$ cat src/rtl/tlc_pkg.sv
// tlc_pkg: pedestrian FSM encoding and counter sizing
// shared by the input conditioner and the controller.
package tlc_pkg;

  typedef enum logic [1:0] {
    IDLE    = 2'd0,
    PENDING = 2'd1,
    FAULT   = 2'd2
  } ped_state_e;

  // Bits needed to hold 0..max_val; never narrower than 1.
  function automatic int cnt_width(input int max_val);
    if (max_val < 1) return 1;
    return $clog2(max_val + 1);
  endfunction

endpackage

$ cat src/rtl/tlc_input_conditioner_if.sv
// tlc_input_conditioner_if: raw inputs and conditioned
// demand outputs between the board and the controller.
interface tlc_input_conditioner_if;

  logic pedestrian_button;
  logic traffic_sensor;
  logic ped_ack;
  logic ped_request;
  logic ped_press_pulse;
  logic traffic_present;
  logic ped_fault;

  modport master (
    output pedestrian_button,
    output traffic_sensor,
    output ped_ack,
    input  ped_request,
    input  ped_press_pulse,
    input  traffic_present,
    input  ped_fault
  );

  modport slave (
    input  pedestrian_button,
    input  traffic_sensor,
    input  ped_ack,
    output ped_request,
    output ped_press_pulse,
    output traffic_present,
    output ped_fault
  );

endinterface

$ cat src/rtl/tlc_debounce.sv
// tlc_debounce: 2-flop synchroniser, saturating debounce
// counter and stable-edge strobes for one raw input.
module tlc_debounce
  import tlc_pkg::*;
#(
  parameter int DEBOUNCE_CYCLES = 4
) (
  input  logic clk,
  input  logic reset,
  input  logic din,
  output logic stable,
  output logic rise,
  output logic fall
);

  localparam int CW = cnt_width(DEBOUNCE_CYCLES);
  localparam logic [CW-1:0] CNT_LAST =
    CW'(DEBOUNCE_CYCLES - 1);
  localparam logic [CW-1:0] CNT_MAX =
    CW'(DEBOUNCE_CYCLES);

  logic          r_s1;
  logic          r_s2;
  logic          r_stable;
  logic [CW-1:0] r_cnt;
  logic          w_done;

  // Stable flips on this edge: rise/fall strobe the
  // cycle before stable shows the new level.
  assign w_done = (r_s2 != r_stable) &&
                  (r_cnt == CNT_LAST);

  // Two-flop synchroniser for the asynchronous level.
  always_ff @(posedge clk or posedge reset) begin
    if (reset) begin
      r_s1 <= 1'b0;
      r_s2 <= 1'b0;
    end else begin
      r_s1 <= din;
      r_s2 <= r_s1;
    end
  end

  // Count consecutive disagreeing cycles, then accept.
  always_ff @(posedge clk or posedge reset) begin
    if (reset) begin
      r_stable <= 1'b0;
      r_cnt    <= '0;
    end else if (r_s2 == r_stable) begin
      r_cnt    <= '0;
    end else if (w_done) begin
      r_stable <= r_s2;
      r_cnt    <= '0;
    end else if (r_cnt != CNT_MAX) begin
      r_cnt    <= r_cnt + CW'(1);
    end
  end

  assign stable = r_stable;
  assign rise   = w_done & r_s2;
  assign fall   = w_done & ~r_s2;

endmodule

$ cat src/rtl/tlc_input_conditioner.sv
// tlc_input_conditioner: debounced pedestrian request latch
// and hold-stretched sensor demand. TLC_STUCK_DETECT_EN adds stuck-button FAULT.
module tlc_input_conditioner
  import tlc_pkg::*;
#(
  parameter int DEBOUNCE_CYCLES    = 4,
  parameter int SENSOR_HOLD_CYCLES = 8,
  parameter int STUCK_CYCLES       = 64
) (
  input logic                    clk,
  input logic                    reset,
  tlc_input_conditioner_if.slave bus
);

  localparam int HOLD_W = cnt_width(SENSOR_HOLD_CYCLES);

  logic w_btn_stable;
  logic w_btn_rise;
  logic w_btn_fall;
  logic w_sen_stable;
  logic w_sen_rise;
  logic w_sen_fall;
  logic w_unused;

  ped_state_e r_state;
  ped_state_e w_state_nxt;
  logic       r_press;
  logic       r_present;
  logic       w_sen_nxt;
  logic       w_stuck;

  logic [HOLD_W-1:0] r_hold;
  logic [HOLD_W-1:0] w_hold_nxt;

  tlc_debounce #(
    .DEBOUNCE_CYCLES(DEBOUNCE_CYCLES)
  ) u_btn_db (
    .clk   (clk),
    .reset (reset),
    .din   (bus.pedestrian_button),
    .stable(w_btn_stable),
    .rise  (w_btn_rise),
    .fall  (w_btn_fall)
  );

  tlc_debounce #(
    .DEBOUNCE_CYCLES(DEBOUNCE_CYCLES)
  ) u_sen_db (
    .clk   (clk),
    .reset (reset),
    .din   (bus.traffic_sensor),
    .stable(w_sen_stable),
    .rise  (w_sen_rise),
    .fall  (w_sen_fall)
  );

  assign w_unused = w_btn_fall;

`ifdef TLC_STUCK_DETECT_EN
  localparam int STUCK_W = cnt_width(STUCK_CYCLES);
  localparam logic [STUCK_W-1:0] STUCK_MAX =
    STUCK_W'(STUCK_CYCLES);

  logic [STUCK_W-1:0] r_stuck;

  // Saturating count of cycles the button stays pressed.
  always_ff @(posedge clk or posedge reset) begin
    if (reset) begin
      r_stuck <= '0;
    end else if (!w_btn_stable) begin
      r_stuck <= '0;
    end else if (r_stuck != STUCK_MAX) begin
      r_stuck <= r_stuck + STUCK_W'(1);
    end
  end

  assign w_stuck = w_btn_stable &&
                   (r_stuck == STUCK_MAX);
`else
  localparam int lp_unused_stuck = STUCK_CYCLES;

  assign w_stuck = 1'b0;
`endif

  // One-cycle accepted press, aligned with stable rise.
  always_ff @(posedge clk or posedge reset) begin
    if (reset) begin
      r_press <= 1'b0;
    end else begin
      r_press <= w_btn_rise && (r_state != FAULT);
    end
  end

  // Pedestrian FSM state register.
  always_ff @(posedge clk or posedge reset) begin
    if (reset) begin
      r_state <= IDLE;
    end else begin
      r_state <= w_state_nxt;
    end
  end

  // Next state: a press in the ack cycle wins.
  always_comb begin
    w_state_nxt = r_state;
    unique case (r_state)
      IDLE: begin
        if (w_stuck)      w_state_nxt = FAULT;
        else if (r_press) w_state_nxt = PENDING;
      end
      PENDING: begin
        if (w_stuck)
          w_state_nxt = FAULT;
        else if (bus.ped_ack && !r_press)
          w_state_nxt = IDLE;
      end
      FAULT: begin
        if (!w_btn_stable) w_state_nxt = IDLE;
      end
      default: w_state_nxt = IDLE;
    endcase
  end

  // Hold counter next value and next stable sensor level.
  always_comb begin
    w_hold_nxt = r_hold;
    if (w_sen_fall)
      w_hold_nxt = HOLD_W'(SENSOR_HOLD_CYCLES);
    else if (w_sen_rise)
      w_hold_nxt = '0;
    else if (r_hold != '0)
      w_hold_nxt = r_hold - HOLD_W'(1);
    w_sen_nxt = w_sen_rise |
                (w_sen_stable & ~w_sen_fall);
  end

  // Registered hold count and stretched demand.
  always_ff @(posedge clk or posedge reset) begin
    if (reset) begin
      r_hold    <= '0;
      r_present <= 1'b0;
    end else begin
      r_hold    <= w_hold_nxt;
      r_present <= w_sen_nxt | (w_hold_nxt != '0);
    end
  end

  assign bus.ped_request     = (r_state == PENDING);
  assign bus.ped_press_pulse = r_press;
  assign bus.traffic_present = r_present;

`ifdef TLC_STUCK_DETECT_EN
  assign bus.ped_fault = (r_state == FAULT);
`else
  assign bus.ped_fault = 1'b0;
`endif

endmodule

$ cat src/flat_wrapper.sv
// flat-port wrapper written by rule: the top's interface ports become plain ports
module tlc_input_conditioner_flat import tlc_pkg::*;
#(
  parameter int DEBOUNCE_CYCLES    = 4,
  parameter int SENSOR_HOLD_CYCLES = 8,
  parameter int STUCK_CYCLES       = 64
)
  (clk, reset, bus_pedestrian_button, bus_traffic_sensor, bus_ped_ack, bus_ped_request, bus_ped_press_pulse, bus_traffic_present, bus_ped_fault);
  tlc_input_conditioner_if bus_i ();
  input logic clk;
  input logic reset;
  input wire logic [$bits(bus_i.pedestrian_button)-1:0] bus_pedestrian_button;
  input wire logic [$bits(bus_i.traffic_sensor)-1:0] bus_traffic_sensor;
  input wire logic [$bits(bus_i.ped_ack)-1:0] bus_ped_ack;
  output wire logic [$bits(bus_i.ped_request)-1:0] bus_ped_request;
  output wire logic [$bits(bus_i.ped_press_pulse)-1:0] bus_ped_press_pulse;
  output wire logic [$bits(bus_i.traffic_present)-1:0] bus_traffic_present;
  output wire logic [$bits(bus_i.ped_fault)-1:0] bus_ped_fault;
  assign bus_i.pedestrian_button = bus_pedestrian_button;
  assign bus_i.traffic_sensor = bus_traffic_sensor;
  assign bus_i.ped_ack = bus_ped_ack;
  assign bus_ped_request = bus_i.ped_request;
  assign bus_ped_press_pulse = bus_i.ped_press_pulse;
  assign bus_traffic_present = bus_i.traffic_present;
  assign bus_ped_fault = bus_i.ped_fault;
  tlc_input_conditioner #(.DEBOUNCE_CYCLES(DEBOUNCE_CYCLES), .SENSOR_HOLD_CYCLES(SENSOR_HOLD_CYCLES), .STUCK_CYCLES(STUCK_CYCLES)) u_core (.clk(clk), .reset(reset), .bus(bus_i));
endmodule
$ cat config.mk
export PLATFORM = asap7
export DESIGN_NAME = tlc_input_conditioner_flat
export DESIGN_NICKNAME = d
export VERILOG_FILES = /design/src/rtl/tlc_pkg.sv /design/src/rtl/tlc_input_conditioner_if.sv /design/src/rtl/tlc_debounce.sv /design/src/rtl/tlc_input_conditioner.sv /design/src/flat_wrapper.sv
export SDC_FILE = /design/constraint.sdc
export NUM_CORES = 1
export LEC_CHECK = 0
export BUFFER_PORTS_ARGS = -buffer_cell BUFx4_ASAP7_75t_R
export CAP_MARGIN = 10
export CORE_MARGIN = 1.5
export CORE_UTILIZATION = 24
export CORNER = TC
export CTS_BUF_LIST = BUFx16f_ASAP7_75t_R
export CTS_CLUSTER_SIZE = 30
export DETAILED_ROUTE_END_ITERATION = 6
export GPL_TIMING_DRIVEN = 0
export PLACE_DENSITY = 0.44
export SLEW_MARGIN = 20
export SYNTH_ARGS = -nofsm -noshare
export SYNTH_HDL_FRONTEND = slang
export SYNTH_HIERARCHICAL = 1
export SYNTH_MINIMUM_KEEP_SIZE = 0
export SYNTH_SLANG_ARGS = --single-unit
$ cat constraint.sdc
# times in ps, capacitances in fF
create_clock -name clk -period 580 [get_ports clk]
set_clock_uncertainty 20 [all_clocks]
set_input_delay 145 -clock clk [delete_from_list [all_inputs] [get_ports clk]]
set_output_delay 145 -clock clk [all_outputs]
set_load 1 [all_outputs]
==> impl_metrics.env, run 1 <==
export IMPL_grt_busiest_layer="M2"
export IMPL_layout_worst_path_cycle_share_pct=51.97
export IMPL_row_count=26
export IMPL_dp_cells=155
export IMPL_status="finished clean"
export IMPL_finalNonFillerCells=159
export IMPL_dr_wl_m4_um=13
export IMPL_final_core_util_pct=32.37
export IMPL_maxSlewViolCount=0
export IMPL_place_gp_congestion=0.4733
export IMPL_post_cts_resized=0
export IMPL_synthCells=80
export IMPL_ios=9
export IMPL_grt_max_degree=11
export IMPL_hold_viol=0
export IMPL_wl_m2_um=74
export IMPL_crit_path_start_kind="flop"
export IMPL_rsz0062_at_grt="no"
export IMPL_globalRouteOverflowTotal=0
export IMPL_finalSetupViolCount=0
export IMPL_worstMarginPinSlew_ps=60.62
export IMPL_max_freq_mhz=3317
export IMPL_route_m3_wl_um=71
export IMPL_grt_use_m2_pct=5.218
export IMPL_die_w_um=10.15
export IMPL_maxCapViolCount=0
export IMPL_n_fill_cell=247
export IMPL_dieHeight_um=10.15
export IMPL_cts_root_buf="BUFx16f"
export IMPL_crit_fanout=2
export IMPL_place_port_buffers=7
export IMPL_fin_nets=113
export IMPL_drcViolationCount=0
export IMPL_grt_pass1_wl_um=296
export IMPL_first_pass_iters=2
export IMPL_finalCriticalPeriod_ps=301.4
export IMPL_cts_made_buffers=3
export IMPL_synth_area_um2=12.26
export IMPL_initial_core_util_pct=24.50
export IMPL_yosysWarnings=35
export IMPL_vias=698
export IMPL_timing_setup_tns_ps=0
export IMPL_die_area_um2=103.0
export IMPL_ir_drop_v=0.002140
export IMPL_hold_path_class="flop to flop"
export IMPL_routed_wl_um=162
export IMPL_track_usage_pct=2.309
export IMPL_clk_latency_ps=36
export IMPL_ctsHtreeMaxLevel=1
export IMPL_area_growth_syn_to_layout_pct=32.10
export IMPL_critical_path_class="flop to primary output"
export IMPL_m3_usage_pct=3.870
export IMPL_clock_path_buffers=2
export IMPL_path_clk_slew_ps=10
export IMPL_cts_setup_buffers=0
export IMPL_cp_required_ps=415
export IMPL_first_global_vias=660
export IMPL_syn_area_per_cell_um2=0.1533
export IMPL_crit_arrival_ps=136
export IMPL_drt_iter0_drc=16
export IMPL_core_um2=50.04
export IMPL_grtUsagem4_pct=1.613
export IMPL_ff_latch_area_um2=7.203
export IMPL_holdBufCountCts=0
export IMPL_antenna_left=0
export IMPL_p_per_area_nw_per_um2=9083
export IMPL_cts_tree="built"
export IMPL_relSlewSlack_pct=81.05
export IMPL_leakagePower_nw=10.60
export IMPL_multi_input_area_um2=3.849
export IMPL_antenna_cells=0
export IMPL_avgViaCountPerCell=4.390
export IMPL_cts_sinks=19
export IMPL_wl_per_cell_um=1.019
export IMPL_drive_above_1_share_pct=30.84
export IMPL_cp_end_kind="primary output"
export IMPL_dp_hpwl_um=132.3
## report_power, final
part           total (mW)  internal [mW]  switching [mW]
Combinational      0.0414         0.0269          0.0144
Sequential         0.0555         0.0444          0.0111
Clock              0.0503         0.0361          0.0142
## worst paths after layout
check                                             end                        from  slack [ps]  cells after the start
setup / recovery                  bus_ped_press_pulse  u_core/bus.ped_press_pulse         279                      2
hold / removal                   u_core/u_sen_db/r_s2        u_core/u_sen_db/r_s1          26                      1
setup reg to reg           u_core/bus.traffic_present    u_core/u_sen_db/r_cnt[1]         283                      6
hold reg to reg                  u_core/u_sen_db/r_s2        u_core/u_sen_db/r_s1          26                      1
max in group asynchronous  u_core/bus.traffic_present                       reset         414                      2
min in group asynchronous      u_core/u_sen_db/stable                       reset         109                      2
## layout make-up
cell class | instances | share of cell area, %
clock inverters | 1 | 0.2700
tie cells | 20 | 5.401
plain buffers | 2 | 0.9901
flip-flops and latches | 19 | 44.46
clock buffers | 3 | 5.941
well taps | 52 | 9.361
inverters | 19 | 5.401
multi-input cells | 36 | 23.76
repair buffers | 7 | 4.410
## state kept, by name (all words and copies together) (netlist names)
register and flops:
u_core/u_sen_db/r_s2 1, u_core/u_sen_db/r_cnt 3, u_core/u_sen_db/stable 1, u_core/bus.ped_press_pulse 1
u_core/r_state 1, u_core/u_btn_db/r_s1 1, u_core/u_btn_db/r_cnt 3, u_core/u_btn_db/r_s2 1
u_core/r_hold 4, u_core/bus.traffic_present 1, u_core/u_btn_db/stable 1, u_core/u_sen_db/r_s1 1
## per-layer routing
metal | part of all wire, % | up-vias
M1 | - | 282
M2 | 46 | 391
M3 | 44 | 22
M4 | 8.0 | 3
M5 | 1.2 | 0
M6 | 0 | 0
M7 | 0 | -
## metrics by stage
stage | hold slack [ps] | power, mW | setup slack (ps) | cell area (um2)
floorplan | 26.63 | 0.09082 | 294.5 | 12.96
global placement | 26.85 | 0.09719 | 284.9 | 15.19
detailed placement | 27.24 | 0.09765 | 284.0 | 15.19
CTS | 27.25 | 0.1487 | 277.5 | 16.20
global route | 28.81 | 0.1523 | 273.4 | 16.20
finish | 26.49 | 0.1471 | 278.6 | 16.20
## cell usage in the layout, fill, tap and decap left out
| cell type | instances |
|---|---|
| DFFASRHQNx1 | 19 |
| TIEHIx1 | 19 |
| INVx1 | 17 |
| BUFx4 | 7 |
| OA211x2 | 6 |
| NOR2x1 | 4 |
| OA21x2 | 4 |
| NAND2x1 | 4 |
| XOR2x2 | 4 |
| BUFx16f | 3 |
| INVx2 | 3 |
| AO21x1 | 3 |
| AND4x1 | 3 |
| AND2x2 | 2 |
| OAI21x1 | 1 |
| AND4x2 | 1 |
| AOI21x1 | 1 |
| BUFx3 | 1 |
| AND3x1 | 1 |
| OR3x1 | 1 |
| OR5x2 | 1 |
| BUFx2 | 1 |
| TIELOx1 | 1 |
## worst max-delay path: stages (launching register included)
cell         delay, ps
DFFASRHQNx1         63
INVx1               13
BUFx4               24
Power figures use the tool's default switching activity.
==> run 2: changes to the inputs <==
--- a/config.mk
+++ b/config.mk
@@ -5,6 +5,7 @@
 export SDC_FILE = /design/constraint.sdc
 export NUM_CORES = 1
 export LEC_CHECK = 0
+export ABC_AREA = 1
 export BUFFER_PORTS_ARGS = -buffer_cell BUFx4_ASAP7_75t_R
 export CAP_MARGIN = 10
 export CORE_MARGIN = 1.5
==> constraint.sdc (replaced) <==
# times in ps, capacitances in fF
create_clock -name clk -period 310 [get_ports clk]
set_clock_uncertainty 20 [all_clocks]
set_input_delay 77.5 -clock clk [delete_from_list [all_inputs] [get_ports clk]]
set_output_delay 77.5 -clock clk [all_outputs]
set_load 1 [all_outputs]
==> impl_metrics.env, run 2 <==
export IMPL_globalRouteOverflowTotal=0
export IMPL_die_w_um=10.56
export IMPL_ios=9
export IMPL_route_m3_wl_um=93
export IMPL_core_um2=54.72
export IMPL_fin_nets=124
export IMPL_grt_max_degree=12
export IMPL_finalPower_mw=0.3043
export IMPL_critical_path_class="flop to flop"
export IMPL_crit_arrival_ps=274
export IMPL_maxSlewViolCount=0
export IMPL_grt_pass1_wl_um=330
export IMPL_path_clk_slew_ps=10
export IMPL_hold_viol=0
export IMPL_place_gp_congestion=0.4863
export IMPL_antenna_cells=0
export IMPL_finalNonFillerCells=172
export IMPL_status="finished clean"
export IMPL_yosysWarnings=35
export IMPL_drcViolationCount=0
export IMPL_rsz0062_at_grt="no"
export IMPL_n_fill_cell=269
export IMPL_dp_hpwl_um=146.8
export IMPL_timing_setup_tns_ps=0
export IMPL_holdBufCountCts=0
export IMPL_track_usage_pct=2.336
export IMPL_synthCells=91
export IMPL_vias=751
export IMPL_leakagePower_nw=11.96
export IMPL_clk_latency_ps=36
export IMPL_wl_m2_um=73
export IMPL_post_cts_resized=0
export IMPL_relSlewSlack_pct=80.38
export IMPL_cts_tree="built"
export IMPL_hold_path_class="flop to flop"
export IMPL_cp_slowest_cell="DFFASRHQNx1"
export IMPL_worst_hold_startpoint="u_core/u_btn_db/r_s1"
export IMPL_dr_wl_m4_um=9
export IMPL_antenna_left=0
export IMPL_worstPathCellList="NOR2x2, AND4x1, NOR2x2, NAND2x1, OAI21x1, NOR2x1, NAND2x1"
export IMPL_place_port_buffers=7
export IMPL_layout_worst_path_cycle_share_pct=85.33
export IMPL_first_pass_iters=2
export IMPL_holdWs_ps=26.34
export IMPL_initial_core_util_pct=25.10
export IMPL_maxCapViolCount=0
export IMPL_crit_path_start_kind="flop"
export IMPL_die_area_um2=111.6
export IMPL_routed_wl_um=183
export IMPL_r2r_cells=7
export IMPL_p_per_area_nw_per_um2=17150
export IMPL_cts_sinks=19
export IMPL_regMostFlops="u_core/r_hold"
export IMPL_dieHeight_um=10.56
export IMPL_ctsHtreeMaxLevel=1
export IMPL_r2r_start="u_core/u_sen_db/r_cnt[1]"
export IMPL_largest_reg_flops=4
export IMPL_largestRegisters="u_core/r_hold (4), u_core/u_btn_db/r_cnt (3), u_core/u_sen_db/r_cnt (3)"
export IMPL_drt_iter0_drc=36
export IMPL_holdPathEnd="u_core/u_btn_db/r_s2"
export IMPL_cp_end_kind="flop"
export IMPL_hold_path_depth=1
export IMPL_cp_required_ps=319
export IMPL_r2r_end="u_core/bus.traffic_present"
export IMPL_drive_above_1_share_pct=28.81
export IMPL_layout_common_cells="DFFASRHQNx1 (19), TIEHIx1 (19), INVx1 (16)"
export IMPL_cts_root_buf="BUFx16f"
export IMPL_ir_drop_v=0.003549
export IMPL_synth_area_um2=13.73
export IMPL_syn_area_per_cell_um2=0.1509
export IMPL_dp_cells=168
export IMPL_area_growth_syn_to_layout_pct=29.20
export IMPL_worst_path_buf_inv=0
export IMPL_rrSetupSlack_ps=45
export IMPL_cpLargestDelayFamily="simple AND/OR/NAND/NOR gates"
export IMPL_row_count=27
export IMPL_first_global_vias=756
export IMPL_cts_made_buffers=3
export IMPL_multi_input_area_um2=5.059
export IMPL_finalCriticalPeriod_ps=264.5
export IMPL_finalSetupViolCount=0
export IMPL_avgViaCountPerCell=4.366
export IMPL_clock_path_buffers=2
export IMPL_crit_fanout=5
export IMPL_cts_setup_buffers=0
export IMPL_ff_latch_area_um2=7.203
export IMPL_worstMarginPinSlew_ps=62.79
export IMPL_wl_per_cell_um=1.064
export IMPL_max_freq_mhz=3780
export IMPL_slowest_delay_ps=74
[run 2: how the worst max path moves through the flow]
stage / start / end / slack [ps] / cells after the start
after floorplan: u_core/u_sen_db/r_cnt[1] / u_core/bus.traffic_present / 58 / 7
final: u_core/u_sen_db/r_cnt[1] / u_core/bus.traffic_present / 45 / 7
after global placement: u_core/u_sen_db/r_cnt[1] / u_core/bus.traffic_present / 46 / 7
after CTS: u_core/u_sen_db/r_cnt[1] / u_core/bus.traffic_present / 44 / 7
after detailed placement: u_core/u_sen_db/r_cnt[1] / u_core/bus.traffic_present / 45 / 7
after global routing: u_core/u_sen_db/r_cnt[1] / u_core/bus.traffic_present / 36 / 7
[run 2: power by group]
group          internal (mW)  switching, mW
Clock                 0.0678         0.0291
Sequential            0.0844         0.0223
Combinational         0.0471         0.0536
Total                  0.199          0.105
[run 2: metal layers]
layer,vias to the layer above,share of wire (%),track usage (%)
M1,299,-,-
M2,426,40,4.523
M3,16,51,4.694
M4,10,4.9,1.234
M5,0,2.7,0.9381
M6,0,0,0
M7,-,0,0
[run 2: layout make-up]
class,instances,share of cell area [%]
inverters,20,5.259
repair buffers,7,4.026
clock inverters,1,0.3287
multi-input cells,45,28.51
flip-flops and latches,19,40.59
clock buffers,3,5.423
well taps,54,8.874
tie cells,20,4.930
plain buffers,3,2.054
[run 2: stage by stage]
stage | cell area, um2 | worst slack (ps) | util [%]
floorplan | 14.43 | 57.60 | -
global placement | 16.72 | 46.35 | 30.56
detailed placement | 16.72 | 45.06 | 30.56
CTS | 17.74 | 44.17 | 32.43
global route | 17.74 | 35.88 | 32.43
finish | 17.74 | 45.47 | 32.43
